===== src/rtl/mu0_pkg.sv =====
// Shared definitions for the MU0 core: data width, opcode values, sequencer states.
package mu0_pkg;

  localparam int DATA_W = 16;
  localparam int OPC_W  = 4;
  localparam int S_W    = 12;

  localparam logic [OPC_W-1:0] OP_LDA = 4'd0;
  localparam logic [OPC_W-1:0] OP_STO = 4'd1;
  localparam logic [OPC_W-1:0] OP_ADD = 4'd2;
  localparam logic [OPC_W-1:0] OP_SUB = 4'd3;
  localparam logic [OPC_W-1:0] OP_JMP = 4'd4;
  localparam logic [OPC_W-1:0] OP_JGE = 4'd5;
  localparam logic [OPC_W-1:0] OP_JNE = 4'd6;
  localparam logic [OPC_W-1:0] OP_STP = 4'd7;

  typedef enum logic [2:0] {
    ST_FETCH  = 3'd0,
    ST_DECODE = 3'd1,
    ST_OPRD   = 3'd2,
    ST_WB     = 3'd3,
    ST_STORE  = 3'd4,
    ST_HALT   = 3'd5
  } stateT;

endpackage


===== src/rtl/mu0_alu.sv =====
// MU0 arithmetic: accumulator result for LDA/ADD/SUB and jump-taken decision
// for JMP/JGE/JNE. Purely combinational; any other opcode passes the operand
// through and takes no jump.
module mu0_alu
  import mu0_pkg::*;
(
  input  logic [OPC_W-1:0]  op,
  input  logic [DATA_W-1:0] acc,
  input  logic [DATA_W-1:0] operand,
  output logic [DATA_W-1:0] result,
  output logic              takeJump
);

  logic signed [DATA_W-1:0] accS;
  logic signed [DATA_W-1:0] operandS;

  assign accS     = acc;
  assign operandS = operand;

  // Result wraps modulo 2^16; JGE treats ACC as two's complement (sign bit clear = taken).
  always_comb begin
    result   = operand;
    takeJump = 1'b0;
    case (op)
      OP_ADD:  result = accS + operandS;
      OP_SUB:  result = accS - operandS;
      OP_JMP:  takeJump = 1'b1;
      OP_JGE:  takeJump = ~accS[DATA_W-1];
      OP_JNE:  takeJump = (acc != '0);
      default: ;
    endcase
  end

endmodule


===== src/rtl/mu0_control.sv =====
// MU0 fetch/decode/execute sequencer. Owns PC, IR and ACC and drives the
// memory port; hands the port to the debug override only in FETCH or HALT.
// Optional feature: define MU0_SINGLE_STEP_EN to add stepPulse, which gates
// each instruction fetch so exactly one instruction runs per pulse.
module mu0_control
  import mu0_pkg::*;
#(
  parameter int ADDR_W   = 12,
  parameter int RESET_PC = 0
) (
  input  logic              clk,
  input  logic              rstN,
  input  logic              stallReq,
`ifdef MU0_SINGLE_STEP_EN
  input  logic              stepPulse,
`endif
  output logic              stallAck,
  output logic              memRq,
  output logic              readNotWrite,
  output logic [15:0]       memAddr,
  output logic [15:0]       memWData,
  input  logic [15:0]       memRData,
  output logic              halted,
  output logic [15:0]       accOut,
  output logic [ADDR_W-1:0] pcOut
);

  stateT             state;
  stateT             stateNext;
  logic [ADDR_W-1:0] pc;
  logic [ADDR_W-1:0] pcNext;
  logic [DATA_W-1:0] ir;
  logic [DATA_W-1:0] irNext;
  logic [DATA_W-1:0] acc;
  logic [DATA_W-1:0] accNext;

  logic [OPC_W-1:0]  aluOp;
  logic [DATA_W-1:0] aluResult;
  logic              aluTake;
  logic              fetchGo;
  logic [ADDR_W-1:0] decS;
  logic [ADDR_W-1:0] irS;

  // Operand field of the word arriving from memory (DECODE) and of the latched IR.
  assign decS = ADDR_W'(memRData[S_W-1:0]);
  assign irS  = ADDR_W'(ir[S_W-1:0]);

  // In DECODE the instruction is still on memRData, so jump decisions use it directly.
  assign aluOp = (state == ST_DECODE) ? memRData[DATA_W-1:S_W] : ir[DATA_W-1:S_W];

`ifdef MU0_SINGLE_STEP_EN
  assign fetchGo = ~stallReq & stepPulse;
`else
  assign fetchGo = ~stallReq;
`endif

  mu0_alu uAlu (
    .op       (aluOp),
    .acc      (acc),
    .operand  (memRData),
    .result   (aluResult),
    .takeJump (aluTake)
  );

  // State and architectural registers; reset abandons any instruction in flight.
  always_ff @(posedge clk) begin
    if (!rstN) begin
      state <= ST_FETCH;
      pc    <= ADDR_W'(RESET_PC);
      ir    <= '0;
      acc   <= '0;
    end else begin
      state <= stateNext;
      pc    <= pcNext;
      ir    <= irNext;
      acc   <= accNext;
    end
  end

  // Next-state, register updates and memory-port drive for the current state.
  always_comb begin
    stateNext    = state;
    pcNext       = pc;
    irNext       = ir;
    accNext      = acc;
    memRq        = 1'b0;
    readNotWrite = 1'b1;
    memAddr      = '0;
    memWData     = '0;
    stallAck     = 1'b0;
    halted       = 1'b0;

    case (state)
      ST_FETCH: begin
        stallAck = stallReq;
        if (fetchGo) begin
          memRq     = 1'b1;
          memAddr   = 16'(pc);
          stateNext = ST_DECODE;
        end
      end
      ST_DECODE: begin
        irNext    = memRData;
        pcNext    = pc + ADDR_W'(1);
        stateNext = ST_FETCH;
        case (memRData[DATA_W-1:S_W])
          OP_LDA, OP_ADD, OP_SUB: stateNext = ST_OPRD;
          OP_STO:                 stateNext = ST_STORE;
          OP_JMP, OP_JGE, OP_JNE: if (aluTake) pcNext = decS;
          OP_STP:                 stateNext = ST_HALT;
          default:                ;
        endcase
      end
      ST_OPRD: begin
        memRq     = 1'b1;
        memAddr   = 16'(irS);
        stateNext = ST_WB;
      end
      ST_WB: begin
        accNext   = aluResult;
        stateNext = ST_FETCH;
      end
      ST_STORE: begin
        memRq        = 1'b1;
        readNotWrite = 1'b0;
        memAddr      = 16'(irS);
        memWData     = acc;
        stateNext    = ST_FETCH;
      end
      ST_HALT: begin
        halted   = 1'b1;
        stallAck = stallReq;
      end
      default: stateNext = ST_FETCH;
    endcase

    // Keep the port idle while reset is asserted so an abandoned STO never writes.
    if (!rstN) begin
      memRq        = 1'b0;
      readNotWrite = 1'b1;
      memAddr      = '0;
      memWData     = '0;
      stallAck     = 1'b0;
      halted       = 1'b0;
    end
  end

  assign accOut = acc;
  assign pcOut  = pc;

endmodule


===== config.mk =====
export PLATFORM = ihp-sg13g2
export DESIGN_NAME = mu0_control
export DESIGN_NICKNAME = d
export VERILOG_FILES = /design/src/rtl/mu0_pkg.sv /design/src/rtl/mu0_alu.sv /design/src/rtl/mu0_control.sv
export SDC_FILE = /design/constraint.sdc
export NUM_CORES = 1
export LEC_CHECK = 0
export BUFFER_PORTS_ARGS = -buffer_cell sg13g2_buf_2
export CORE_MARGIN = 20
export CORE_UTILIZATION = 50
export CTS_CLUSTER_SIZE = 5
export DETAILED_ROUTE_END_ITERATION = 16
export GPL_ROUTABILITY_DRIVEN = 0
export PLACE_DENSITY = 0.72
export SLEW_MARGIN = 20
export SYNTH_ARGS = -nofsm -noshare
export SYNTH_HDL_FRONTEND = slang
export SYNTH_SLANG_ARGS = --single-unit

===== constraint.sdc =====
create_clock -name clk -period 2.9 [get_ports clk]
set_input_delay 0.435 -clock clk [delete_from_list [all_inputs] [get_ports clk]]
set_output_delay 0.435 -clock clk [all_outputs]
set_load 0.05 [all_outputs]

* Word level (Yosys, flattened, before mapping)
Index checks and enable logic that the tools add are counted.
Storage, ports and cells: register bits after elaboration 47, output and inout bits 64, logic and storage cells 57
Cells by class: add/sub/neg operators 3, equality and inequality tests 18, multiplexer cells 22, bitwise operators 2, reduce and logical (&&, ||, !) cells 8
Operators by type and width (number):
- $mux 16 | 3
- $mux 12 | 3
- $pmux 16 s2 | 1
- $eq 4x3->1 const B | 7
- $pmux 12 s2 | 1
- $add 16x16->16 | 1
- $eq 4x2->1 const B | 4
- $reduce_bool 16->1 | 1
- $sub 16x16->16 | 1
- $add 12x1->12 const B | 1
- $pmux 3 s4 | 1
- $pmux 3 s3 | 1
- $mux 1 | 8
- $eq 3x2->1 const B | 2
- $eq 3x3->1 const B | 2
- $reduce_or 3->1 | 2
- $eq 4x1->1 const B | 1
- $logic_not 4->1 | 1
- $mux 4 | 1
- $reduce_or 2->1 | 2
- $eq 3x1->1 const B | 1
- $logic_not 3->1 | 1
- $mux 3 | 1
- $pmux 1 s3 | 1
- 4 further kinds | 5

* Longest topological paths before layout
Gate-level depths: netlist of the first run.
depth after elaboration 6, depth in mapped cells 17, depth with buffers taken out 14

* Hierarchy
Synthesis of the first run repeated with hierarchy kept, for this count alone.
Second synthesis, totals: cell total of the unflattened synthesis 734, area total of the unflattened synthesis 9301.4 µm²
Modules (own cells, without submodules):
- mu0_control | times used 1, cells each 327, area each 4898.2 µm², sequential area each 2302.5 µm²
- mu0_alu | times used 1, cells each 407, area each 4403.2 µm², sequential area each 0.0 µm²

* Least setup slack after synthesis of the first run
No wires, ideal clock.
path kind input -> register, start input memRData[14], end register acc[14], in the netlist accOut[14], library setup time 138 ps, data arrival time 2529 ps, required time 2762 ps, slack 233 ps, stages 17, path through buf_4 or2_1 nor4_2 a21o_2 buf_8 mux2_1 a22oi_1 buf_2 o21ai_1 a221oi_1 nand4_1 nand4_1 and3_2 a21oi_2 xor2_1 a21o_1 a221oi_1
Between the ends: cells in the longest elaborated chain, start to end 3
Ends and longest elaborated chain:
- start, declared | line mu0_control.sv:22 | input logic [15:0] memRData,
- parallel branches: the longest is 2 deep, another holds $sub 16x16->16
- $pmux 16 s2 (*) | line mu0_alu.sv:24 | case (op)
- end signal, assigned | line mu0_control.sv:76 | acc <= accNext;
- end, declared | line mu0_control.sv:34 | logic [DATA_W-1:0] acc;
Every way passes the cells marked *. A chain may end at the register's enable or synchronous reset.

* Final worst setup path of the first run
start register state[0], end register acc[14], in the netlist accOut[14]
Between the ends: cells in the longest elaborated chain, start to end 4
Ends and longest elaborated chain:
- start, declared | line mu0_control.sv:28 | stateT state;
- start signal, assigned | line mu0_control.sv:73 | state <= stateNext;
- $eq 3x1->1 | line mu0_control.sv:49 | assign aluOp = (state == ST_DECODE) ? memRData[DATA_W-1:S_W] : ir[DATA_W-1:S_W];
- $mux 4 | line mu0_control.sv:49
- $eq 4x2->1 | line mu0_alu.sv:24
- $pmux 16 s2 | line mu0_alu.sv:24
Parallel ways exist; a longest one is shown, timed or not.

==> flow_metrics.tcl, run 1 <==
set metrics [dict create \
    whs_ns 0.308 \
    drt_iter0_drc 296 \
    die_h_um 169 \
    stdcell_area_sq_mm 0.00945 \
    timing.rr.end "accOut[14]" \
    synth-seq-area-share_pct 27.6 \
    period_minus_slack_ns 2.79 \
    synthDistinctLibCells 37 \
    area_delta_synth_final_pct 13.4 \
    yosysTopAreaCellShare_pct 27.6 \
    cts_buffer_depth 2 \
    regToRegStartpoint "state[0]" \
    ys.flop_type "dfrbpq_1" \
    hpwl_um 16600 \
    outcome "complete, no violations" \
    seqCellArea_sq_mm 0.00230 \
    power_density_mw_per_mm2 153 \
    vias 5237 \
    cts_sinks 47 \
    multi_input_area_sq_mm 0.00524 \
    drv_slew 0 \
    fmax_mhz 358 \
    dr.pass1.iters 5 \
    gr-total-overflow 0 \
    required_ns 3.00 \
    syn_avg_cell_area_sq_um 12.0 \
    nNetsFinal 852 \
    drv_fanout 0 \
    mostFrequentLayoutCell "nor2_1" \
    p_leak_uw 0.434 \
    htree_levels 3 \
    ctsRootBufferMaster "buf_4" \
    rr_worst_depth 16 \
    min_path_cells 2 \
    final_cells 832 \
    hold_path_end "ir[10]" \
    avgRoutedWirePerCell_um 24.7 \
    synth_area_leader_cell "dfrbpq_1" \
    busiest_layer "Metal2" \
    worst_pin_slew_ns 0.538 \
    rows 33 \
    cts_resized 0 \
    mostFrequentLayoutCells "nor2_1, buf_2, nand2_1, buf_1, o21ai_1" \
    route.metal4.wl_um 1060 \
    netlist_instances 695 \
    clock_skew_ns 0.0145 \
    final_antenna_net_count 0 \
    setup_viol 0 \
    hold_path_class "register to register" \
    synthTopCellsByArea "dfrbpq_1, nor2_1, o21ai_1, nand2_1, a21oi_1" \
    syn_area_sq_mm 0.00834 \
    cp-start-kind "register" \
    rrSetupSlack_ns 0.11 \
    antenna_cells 0 \
    metal3_usage_pct 14.8 \
    n_tap_cell 0 \
    cts_tree "built" \
    hold_start "ir[10]" \
    dr_wl_metal3_um 8970 \
    numPortBuffers 78 \
    path_clk_slew_ns 0.05 \
    dieArea_sq_mm 0.0286 \
    hold_viol_final 0 \
    endpoint_kind "register" \
    grt_use_metal4_pct 0 \
    drc 0 \
    cts_buffers 9 \
    die_w_um 169 \
    wl_metal2_um 10600 \
    crit_start "state[0]" \
    grt_max_degree 9 \
    crit_arrival_ns 2.90 \
    place_area_sq_mm 0.00930 \
    cp_max_fo 8 \
    fillers 987 \
    pin_count 83 \
    timing.setup.critical_path_class "register to register" \
    grt_antenna_before_repair 0 \
    slew_headroom_pct 78.5 \
    vdd_ir_drop_max_mv 2.23 \
    wl_um 20600 \
    synth-seq-cells 47 \
    dp.cells 820 \
    fin_crit_sh_pct 96.4 \
    worstSkewPairLatency_ns 0.24 \
    start_util_pct 51.9 \
    grt_pass1_wl_um 32400 \
    drv_cap 0 \
    track_usage_pct 9.66 \
    final_layout_size_suffix_gt1_share_pct 11.9 \
    grt_pass1_vias 5007 \
    ys_warn_count 1 \
    metal2_usage_pct 25.1 \
    core_sq_mm 0.0160 \
    vias_per_cell 6.29 \
]
cell type report:
class | instances | area share (%)
repair buffers | 148 | 12.9
inverters | 34 | 1.96
tie cells | 51 | 3.92
multi-input cells | 542 | 55.4
flip-flops and latches | 47 | 24.4
clock inverters | 1 | 0.0576
clock buffers | 9 | 1.38
synth_stat cells, drive strengths merged (15+ instances only):
master	n
xnor2	20
and2	25
nand3	32
inv	34
a221oi	15
nand2	73
dfrbpq	47
o21ai	61
a22oi	35
a21oi	56
nor3	30
buf	70
nor2	83
nand2b	22
kinds of logic (layout without fill, tap and decap cells):
kind of cell | count (synthesis) | count (layout) | share of synthesized area, %
xor gates and xnor gates | 26 | 26 | 4.53
muxes | 14 | 14 | 3.05
DFF | 47 | 47 | 27.6
buffers and inverters | 104 | 192 | 9.34
other | 2 | 51 | 0.174
and+or+nand+nor | 322 | 322 | 33.2
AOI/OAI and AO/OA | 180 | 180 | 22.0
worst max-delay path by stage:
stage | end | slack (ns) | depth (start not counted)
after detailed placement | accOut[14] | -0.01 | 17
after global routing | accOut[14] | -0.01 | 17
after floorplan | accOut[14] | 0.23 | 17
after global placement | accOut[14] | 0.1 | 17
final | accOut[14] | 0.11 | 16
after CTS | accOut[14] | 0.12 | 15
per-stage QoR:
stage	utilization, %	power (uW)	setup TNS (ns)	setup WS [ns]
after floorplan	-	1110	0	0.233
after global placement	57.9	1160	0	0.0955
after detailed placement	57.9	1170	-0.0128	-0.0128
after CTS	58.8	1450	0	0.124
after global routing	58.9	1500	-0.0106	-0.0106
final	58.9	1440	0	0.105
report_power, final:
group / switching [uW] / total, uW / internal (uW)
Combinational: 169 / 251 / 82.3
Clock: 166 / 282 / 116
Sequential: 11.6 / 911 / 899
sequential cells by signal, indices dropped and copies added (netlist names):
register	count
ir	16
pcOut	12
state	3
accOut	16
layer usage:
| layer | vias up | part of all wire (%) |
|---|---|---|
| Metal5 | - | 0.034 |
| Metal4 | 2 | 5.1 |
| Metal3 | 185 | 44 |
| Metal2 | 2409 | 51 |
| Metal1 | 2641 | - |
critical path: stages (launching register included):
cell	delay, ns
dfrbpq_1	0.26
nor2b_2	0.21
nand2b_2	0.16
a21oi_1	0.21
buf_1	0.21
a21oi_1	0.10
nor3_1	0.17
nand2_1	0.09
a221oi_1	0.15
buf_2	0.13
nand4_1	0.21
nand4_1	0.09
and3_2	0.18
a21oi_2	0.10
xor2_1	0.14
a21o_1	0.14
a221oi_1	0.11
timing repair:
item,4_1_cts,5_1_grt
setup buffers,0,2
endpoints found under the setup margin,0,6
hold buffers,0,0
hold endpoints to repair,0,0
Power figures use the tool's default switching activity.
==> run 2, diff against run 1 <==
--- a/config.mk
+++ b/config.mk
@@ -5,13 +5,14 @@
 export SDC_FILE = /design/constraint.sdc
 export NUM_CORES = 1
 export LEC_CHECK = 0
+export ABC_AREA = 1
 export BUFFER_PORTS_ARGS = -buffer_cell sg13g2_buf_2
 export CORE_MARGIN = 20
 export CORE_UTILIZATION = 50
 export CTS_CLUSTER_SIZE = 5
 export DETAILED_ROUTE_END_ITERATION = 16
 export GPL_ROUTABILITY_DRIVEN = 0
-export PLACE_DENSITY = 0.72
+export PLACE_DENSITY = 0.74
 export SLEW_MARGIN = 20
 export SYNTH_ARGS = -nofsm -noshare
 export SYNTH_HDL_FRONTEND = slang
==> run 2 against run 1 <==
Global-route usage down 1.1 points. Utilization up 3.3 points. Critical path depth up 16. Synthesized cell count down 25%. Non-clock buffer count down 25. Flip-flop and latch count unchanged. Total power down 2.2%. Critical path type unchanged. Register-to-register slack better by 0.06 ns. Sequential share of layout area up 5.6 points. Maximum frequency up 2.0%. Clock skew down 0.0071 ns. Cell count down 19%.
==> flow_metrics.tcl, run 2 <==
set metrics [dict create \
    drv_slew 0 \
    worst_pin_slew_ns 0.265 \
    netlist_instances 520 \
    endpoint_kind "register" \
    grt_antenna_before_repair 0 \
    holdBufCountCts 0 \
    fin_crit_sh_pct 94.5 \
    gr-total-overflow 0 \
    avgRoutedWirePerCell_um 22.5 \
    ys_warn_count 1 \
    numPortBuffers 78 \
    hold_viol_final 0 \
    timing.setup.critical_path_class "register to register" \
    crit_arrival_ns 2.86 \
    power_density_mw_per_mm2 183 \
    crit_start "state[2]" \
    synth-seq-cells 47 \
    cts_tree "built" \
    final_core_util_pct 62.3 \
    cp-start-kind "register" \
    mostFrequentLayoutCell "buf_2" \
    ys.flop_type "dfrbpq_1" \
    syn_area_sq_mm 0.00640 \
    start_util_pct 51.8 \
    synth_area_leader_cell "dfrbpq_1" \
    stdcell_area_sq_mm 0.00770 \
    hpwl_um 12000 \
    final_layout_size_suffix_gt1_share_pct 17.0 \
    fillers 722 \
    outcome "complete, no violations" \
    drc 0 \
    synthTopCellsByArea "dfrbpq_1, a21oi_1, nand2_1, nor2_1, o21ai_1" \
    area_delta_synth_final_pct 20.3 \
    pin_count 83 \
    grt_max_degree 9 \
    synthTopCellsByCount "nand2_1, nor2_1, a21oi_1" \
    drv_fanout 0 \
    fmax_mhz 365 \
    ctsRootBufferMaster "buf_4" \
    hold_start "ir[5]" \
    p_leak_uw 0.316 \
    final_antenna_net_count 0 \
    wl_um 15100 \
    dieArea_sq_mm 0.0234 \
    syn_avg_cell_area_sq_um 12.3 \
    multi_input_area_sq_mm 0.00354 \
    seqCellArea_sq_mm 0.00231 \
    htree_levels 3 \
    dr.pass1.iters 4 \
    place_area_sq_mm 0.00747 \
    slew_headroom_pct 89.4 \
    regToRegStartpoint "state[2]" \
    period_minus_slack_ns 2.74 \
    grt_pass1_vias 3760 \
    synthDistinctLibCells 30 \
    n_tap_cell 0 \
    rows 29 \
    die_w_um 153 \
    critPathMaxStageDelay_ns 0.21 \
    vias 3864 \
    nNetsFinal 692 \
    crit_top_cell "nand2_2" \
    dpl_worst_slack_ns 0.0578 \
    path_clk_slew_ns 0.05 \
    antenna_cells 0 \
    worstSkewPairLatency_ns 0.24 \
    synth-seq-area-share_pct 36.0 \
    drv_cap 0 \
    setup_viol 0 \
    vdd_ir_drop_max_mv 2.51 \
    required_ns 3.02 \
    die_h_um 153 \
    cts_sinks 47 \
    cp_max_fo 7 \
    cts_buffer_depth 2 \
    cpMaxStageDelayCell "dfrbpq_2" \
    clock_skew_ns 0.00738 \
    yosysTopAreaCellShare_pct 36.0 \
    grt_pass1_wl_um 23300 \
    cts_buffers 9 \
    setup_tns_ns 0 \
    worst_slack_ns 0.161 \
    core_sq_mm 0.0124 \
    track_usage_pct 8.60 \
    yosysMostFrequentCell "nand2_1" \
    hold_path_class "register to register" \
    vias_per_cell 5.75 \
    mostFrequentLayoutCells "buf_2, nand2_1, nor2_1, a21oi_1, inv_1" \
    drt_iter0_drc 227 \
]
[run 2: worst max-delay path: cells and delay by family (launching register included)]
family	cells	cell delay (ns)
buffers and inverters	5	0.46
DFF	1	0.21
and+or+nand+nor	23	1.59
AOI/OAI and AO/OA	4	0.38
[run 2: area by class of cell]
type	instances	share of cell area, %
repair buffers	123	13.6
tie cells	51	4.81
inverters	55	3.94
clock buffers	9	1.70
multi-input cells	386	46.0
clock inverters	1	0.0707
flip-flops and latches	47	30.0
[run 2: path summary, 6_finish.rpt]
kind	end	slack, ns	cells after the start
worst min register to register	ir[5]	0.29	2
worst max-delay path	accOut[14]	0.16	32
worst min-delay path	ir[5]	0.29	2
worst max register to register	accOut[14]	0.16	32
[run 2: repair_timing]
action,4_1_cts,5_1_grt
hold endpoints to repair,0,0
gates resized for setup,0,5
setup endpoints to repair,0,5
setup buffers,0,10
[run 2: per-stage QoR]
stage | instances | total power, uW | hold slack, ns
final | 672 | 1410 | 0.293
after global routing | 672 | 1470 | 0.314
after CTS | 662 | 1410 | 0.298
after detailed placement | 652 | 1140 | 0.284
after global placement | 652 | 1140 | 0.276
after floorplan | 569 | 1090 | 0.266
[run 2: power breakdown]
group	switching, uW	internal [uW]
logic	147	70.9
clock network	155	115
registers	13.7	910
total	315	1100
[run 2: kinds of logic after synthesis]
kind of cell,synth area share (%)
AOI/OAI and AO/OA,19.7
xor gates and xnor gates,4.99
buffers and inverters,8.59
DFF,36.0
other,0.227
and+or+nand+nor,30.5
[run 2: layer usage]
layer	vias to the layer above	GRT usage (%)	wire length [um]	part of all wire, %
Metal5	-	0	0	0
Metal4	0	0.0585	661	4.4
Metal3	133	13.9	6920	46
Metal2	1722	21.3	7560	50
Metal1	2009	-	-	-
==> run 3, diff against run 2 <==
--- a/config.mk
+++ b/config.mk
@@ -12,6 +12,7 @@
 export CTS_CLUSTER_SIZE = 5
 export DETAILED_ROUTE_END_ITERATION = 16
 export GPL_ROUTABILITY_DRIVEN = 0
+export MAX_ROUTING_LAYER = Metal4
 export PLACE_DENSITY = 0.74
 export SLEW_MARGIN = 20
 export SYNTH_ARGS = -nofsm -noshare
==> constraint.sdc (replaced) <==
create_clock -name clk -period 2.9 [get_ports clk]
set_input_delay 0.58 -clock clk [delete_from_list [all_inputs] [get_ports clk]]
set_output_delay 0.58 -clock clk [all_outputs]
set_load 0.05 [all_outputs]
==> run 3 against run 2 <==
Setup slack got worse by 0.0087 ns. Routed wire length is 2.0% higher. Clock power about the same. Clock-buffer cell count did not move. Utilization is essentially flat. Combinational power is essentially flat. Register-to-register slack about the same. Clock skew shrank 0.0017 ns. Maximum frequency fell by 0.32%. Sequential share of layout area about the same. Global-route usage grew 3.9 points. Largest cell class unchanged.
==> flow_metrics.tcl, run 3 (synthesis gave the netlist of run 2 again) <==
set metrics [dict create \
    drv_slew 0 \
    antenna_cells 0 \
    outcome "complete, no violations" \
    n_tap_cell 0 \
    drv_fanout 0 \
    clock_skew_ns 0.00572 \
    hold_path_end "ir[5]" \
    worst_slack_ns 0.152 \
    period_minus_slack_ns 2.75 \
    cp_max_fo 6 \
    fmax_mhz 364 \
    vias 3946 \
    avgRoutedWirePerCell_um 22.9 \
    place_area_sq_mm 0.00747 \
    power_density_mw_per_mm2 183 \
    dieArea_sq_mm 0.0234 \
    stdcell_area_sq_mm 0.00770 \
    hold_start "ir[5]" \
    final_antenna_net_count 0 \
    slew_headroom_pct 84.3 \
    worst_pin_slew_ns 0.394 \
    htree_levels 3 \
    rows 29 \
    timing.rr.end "accOut[14]" \
    dp.cells 652 \
    p_leak_uw 0.311 \
    final_cells 673 \
    ctsRootBufferMaster "buf_4" \
    worstSkewPairLatency_ns 0.24 \
    critPathMaxStageDelay_ns 0.20 \
    dpl_worst_slack_ns -0.0749 \
    path_clk_slew_ns 0.05 \
    numPortBuffers 78 \
    grt_pass1_vias 3911 \
    final_core_util_pct 62.3 \
    nNetsFinal 693 \
    wl_um 15400 \
    cpMaxStageDelayCell "dfrbpq_2" \
    setup_viol 0 \
    mostFrequentLayoutCells "buf_2, nand2_1, nor2_1, a21oi_1, inv_1" \
    gr-total-overflow 0 \
    hpwl_um 12500 \
    vdd_ir_drop_max_mv 5.11 \
    core_sq_mm 0.0124 \
    mostFrequentLayoutCell "buf_2" \
    start_util_pct 51.8 \
    area_delta_synth_final_pct 20.4 \
    required_ns 3.02 \
    die_h_um 153 \
    vias_per_cell 5.86 \
    track_usage_pct 12.5 \
    cp-start-kind "register" \
    hold_viol_final 0 \
    cts_sinks 47 \
    grt_antenna_before_repair 0 \
    endpoint_kind "register" \
    rrSetupSlack_ns 0.15 \
    rr_worst_depth 29 \
    die_w_um 153 \
    cts_buffers 9 \
    whs_ns 0.300 \
    drv_cap 0 \
    cts_buffer_depth 2 \
    fin_crit_sh_pct 94.8 \
    hold_path_class "register to register" \
    crit_top_cell "nand2_2" \
    grt_pass1_wl_um 24500 \
    grt_max_degree 9 \
    regToRegStartpoint "state[1]" \
    timing.setup.critical_path_class "register to register" \
    dr.pass1.iters 4 \
    cts_tree "built" \
    drc 0 \
    pin_count 83 \
    final_layout_size_suffix_gt1_share_pct 16.9 \
    min_path_cells 2 \
    crit_arrival_ns 2.86 \
    drt_iter0_drc 252 \
]
[run 3: layout make-up]
type                    instances  area [sq um]
clock buffers                   9           131
clock inverters                 1          5.44
fillers                       749          4660
inverters                      55           303
multi-input cells             386          3540
flip-flops and latches         47          2310
tie cells                      51           370
repair buffers                124          1050
[run 3: worst max path at each step]
stage / startpoint / depth (start not counted) / slack [ns] / end
6_report: state[1] / 29 / 0.15 / accOut[14]
5_1_grt: state[1] / 29 / -0.08 / accOut[14]
4_1_cts: state[1] / 27 / 0.03 / accOut[14]
3_5_place_dp: memRData[12] / 26 / -0.07 / accOut[14]
3_3_place_gp: memRData[12] / 26 / 0.10 / accOut[14]
2_1_floorplan: memRData[13] / 26 / 0.36 / accOut[14]
[run 3: repair_timing]
item / CTS / global route
endpoints found under the setup margin: 0 / 5
setup buffers: 0 / 11
gates resized for setup: 0 / 5
hold buffers: 0 / 0
[run 3: metrics by stage]
step	power [uW]	setup TNS, ns
finish	1410	0
global route	1470	-0.129
CTS	1410	0
detailed placement	1140	-0.125
global placement	1140	0
floorplan	1090	0
[run 3: per-layer routing]
| layer | track usage [%] | routed length [um] | up-vias |
|---|---|---|---|
| Metal3 | 14.1 | 6860 | 160 |
| Metal4 | 0.253 | 731 | 0 |
| Metal1 | - | - | 2003 |
| Metal2 | 22.6 | 7850 | 1783 |
| Metal5 | - | 0 | - |
[run 3: worst max-delay path: cells and delay by family, from the launching register on]
family                 cells  cell delay (ns)
AO/OA/AOI/OAI              4             0.48
AND/OR/NAND/NOR           22             1.63
buffers and inverters      3             0.33
flip-flops                 1             0.20
[run 3: where the power goes]
part,switching (uW),internal (uW)
Combinational,148,70.7
Sequential,14.1,911
Clock,152,115
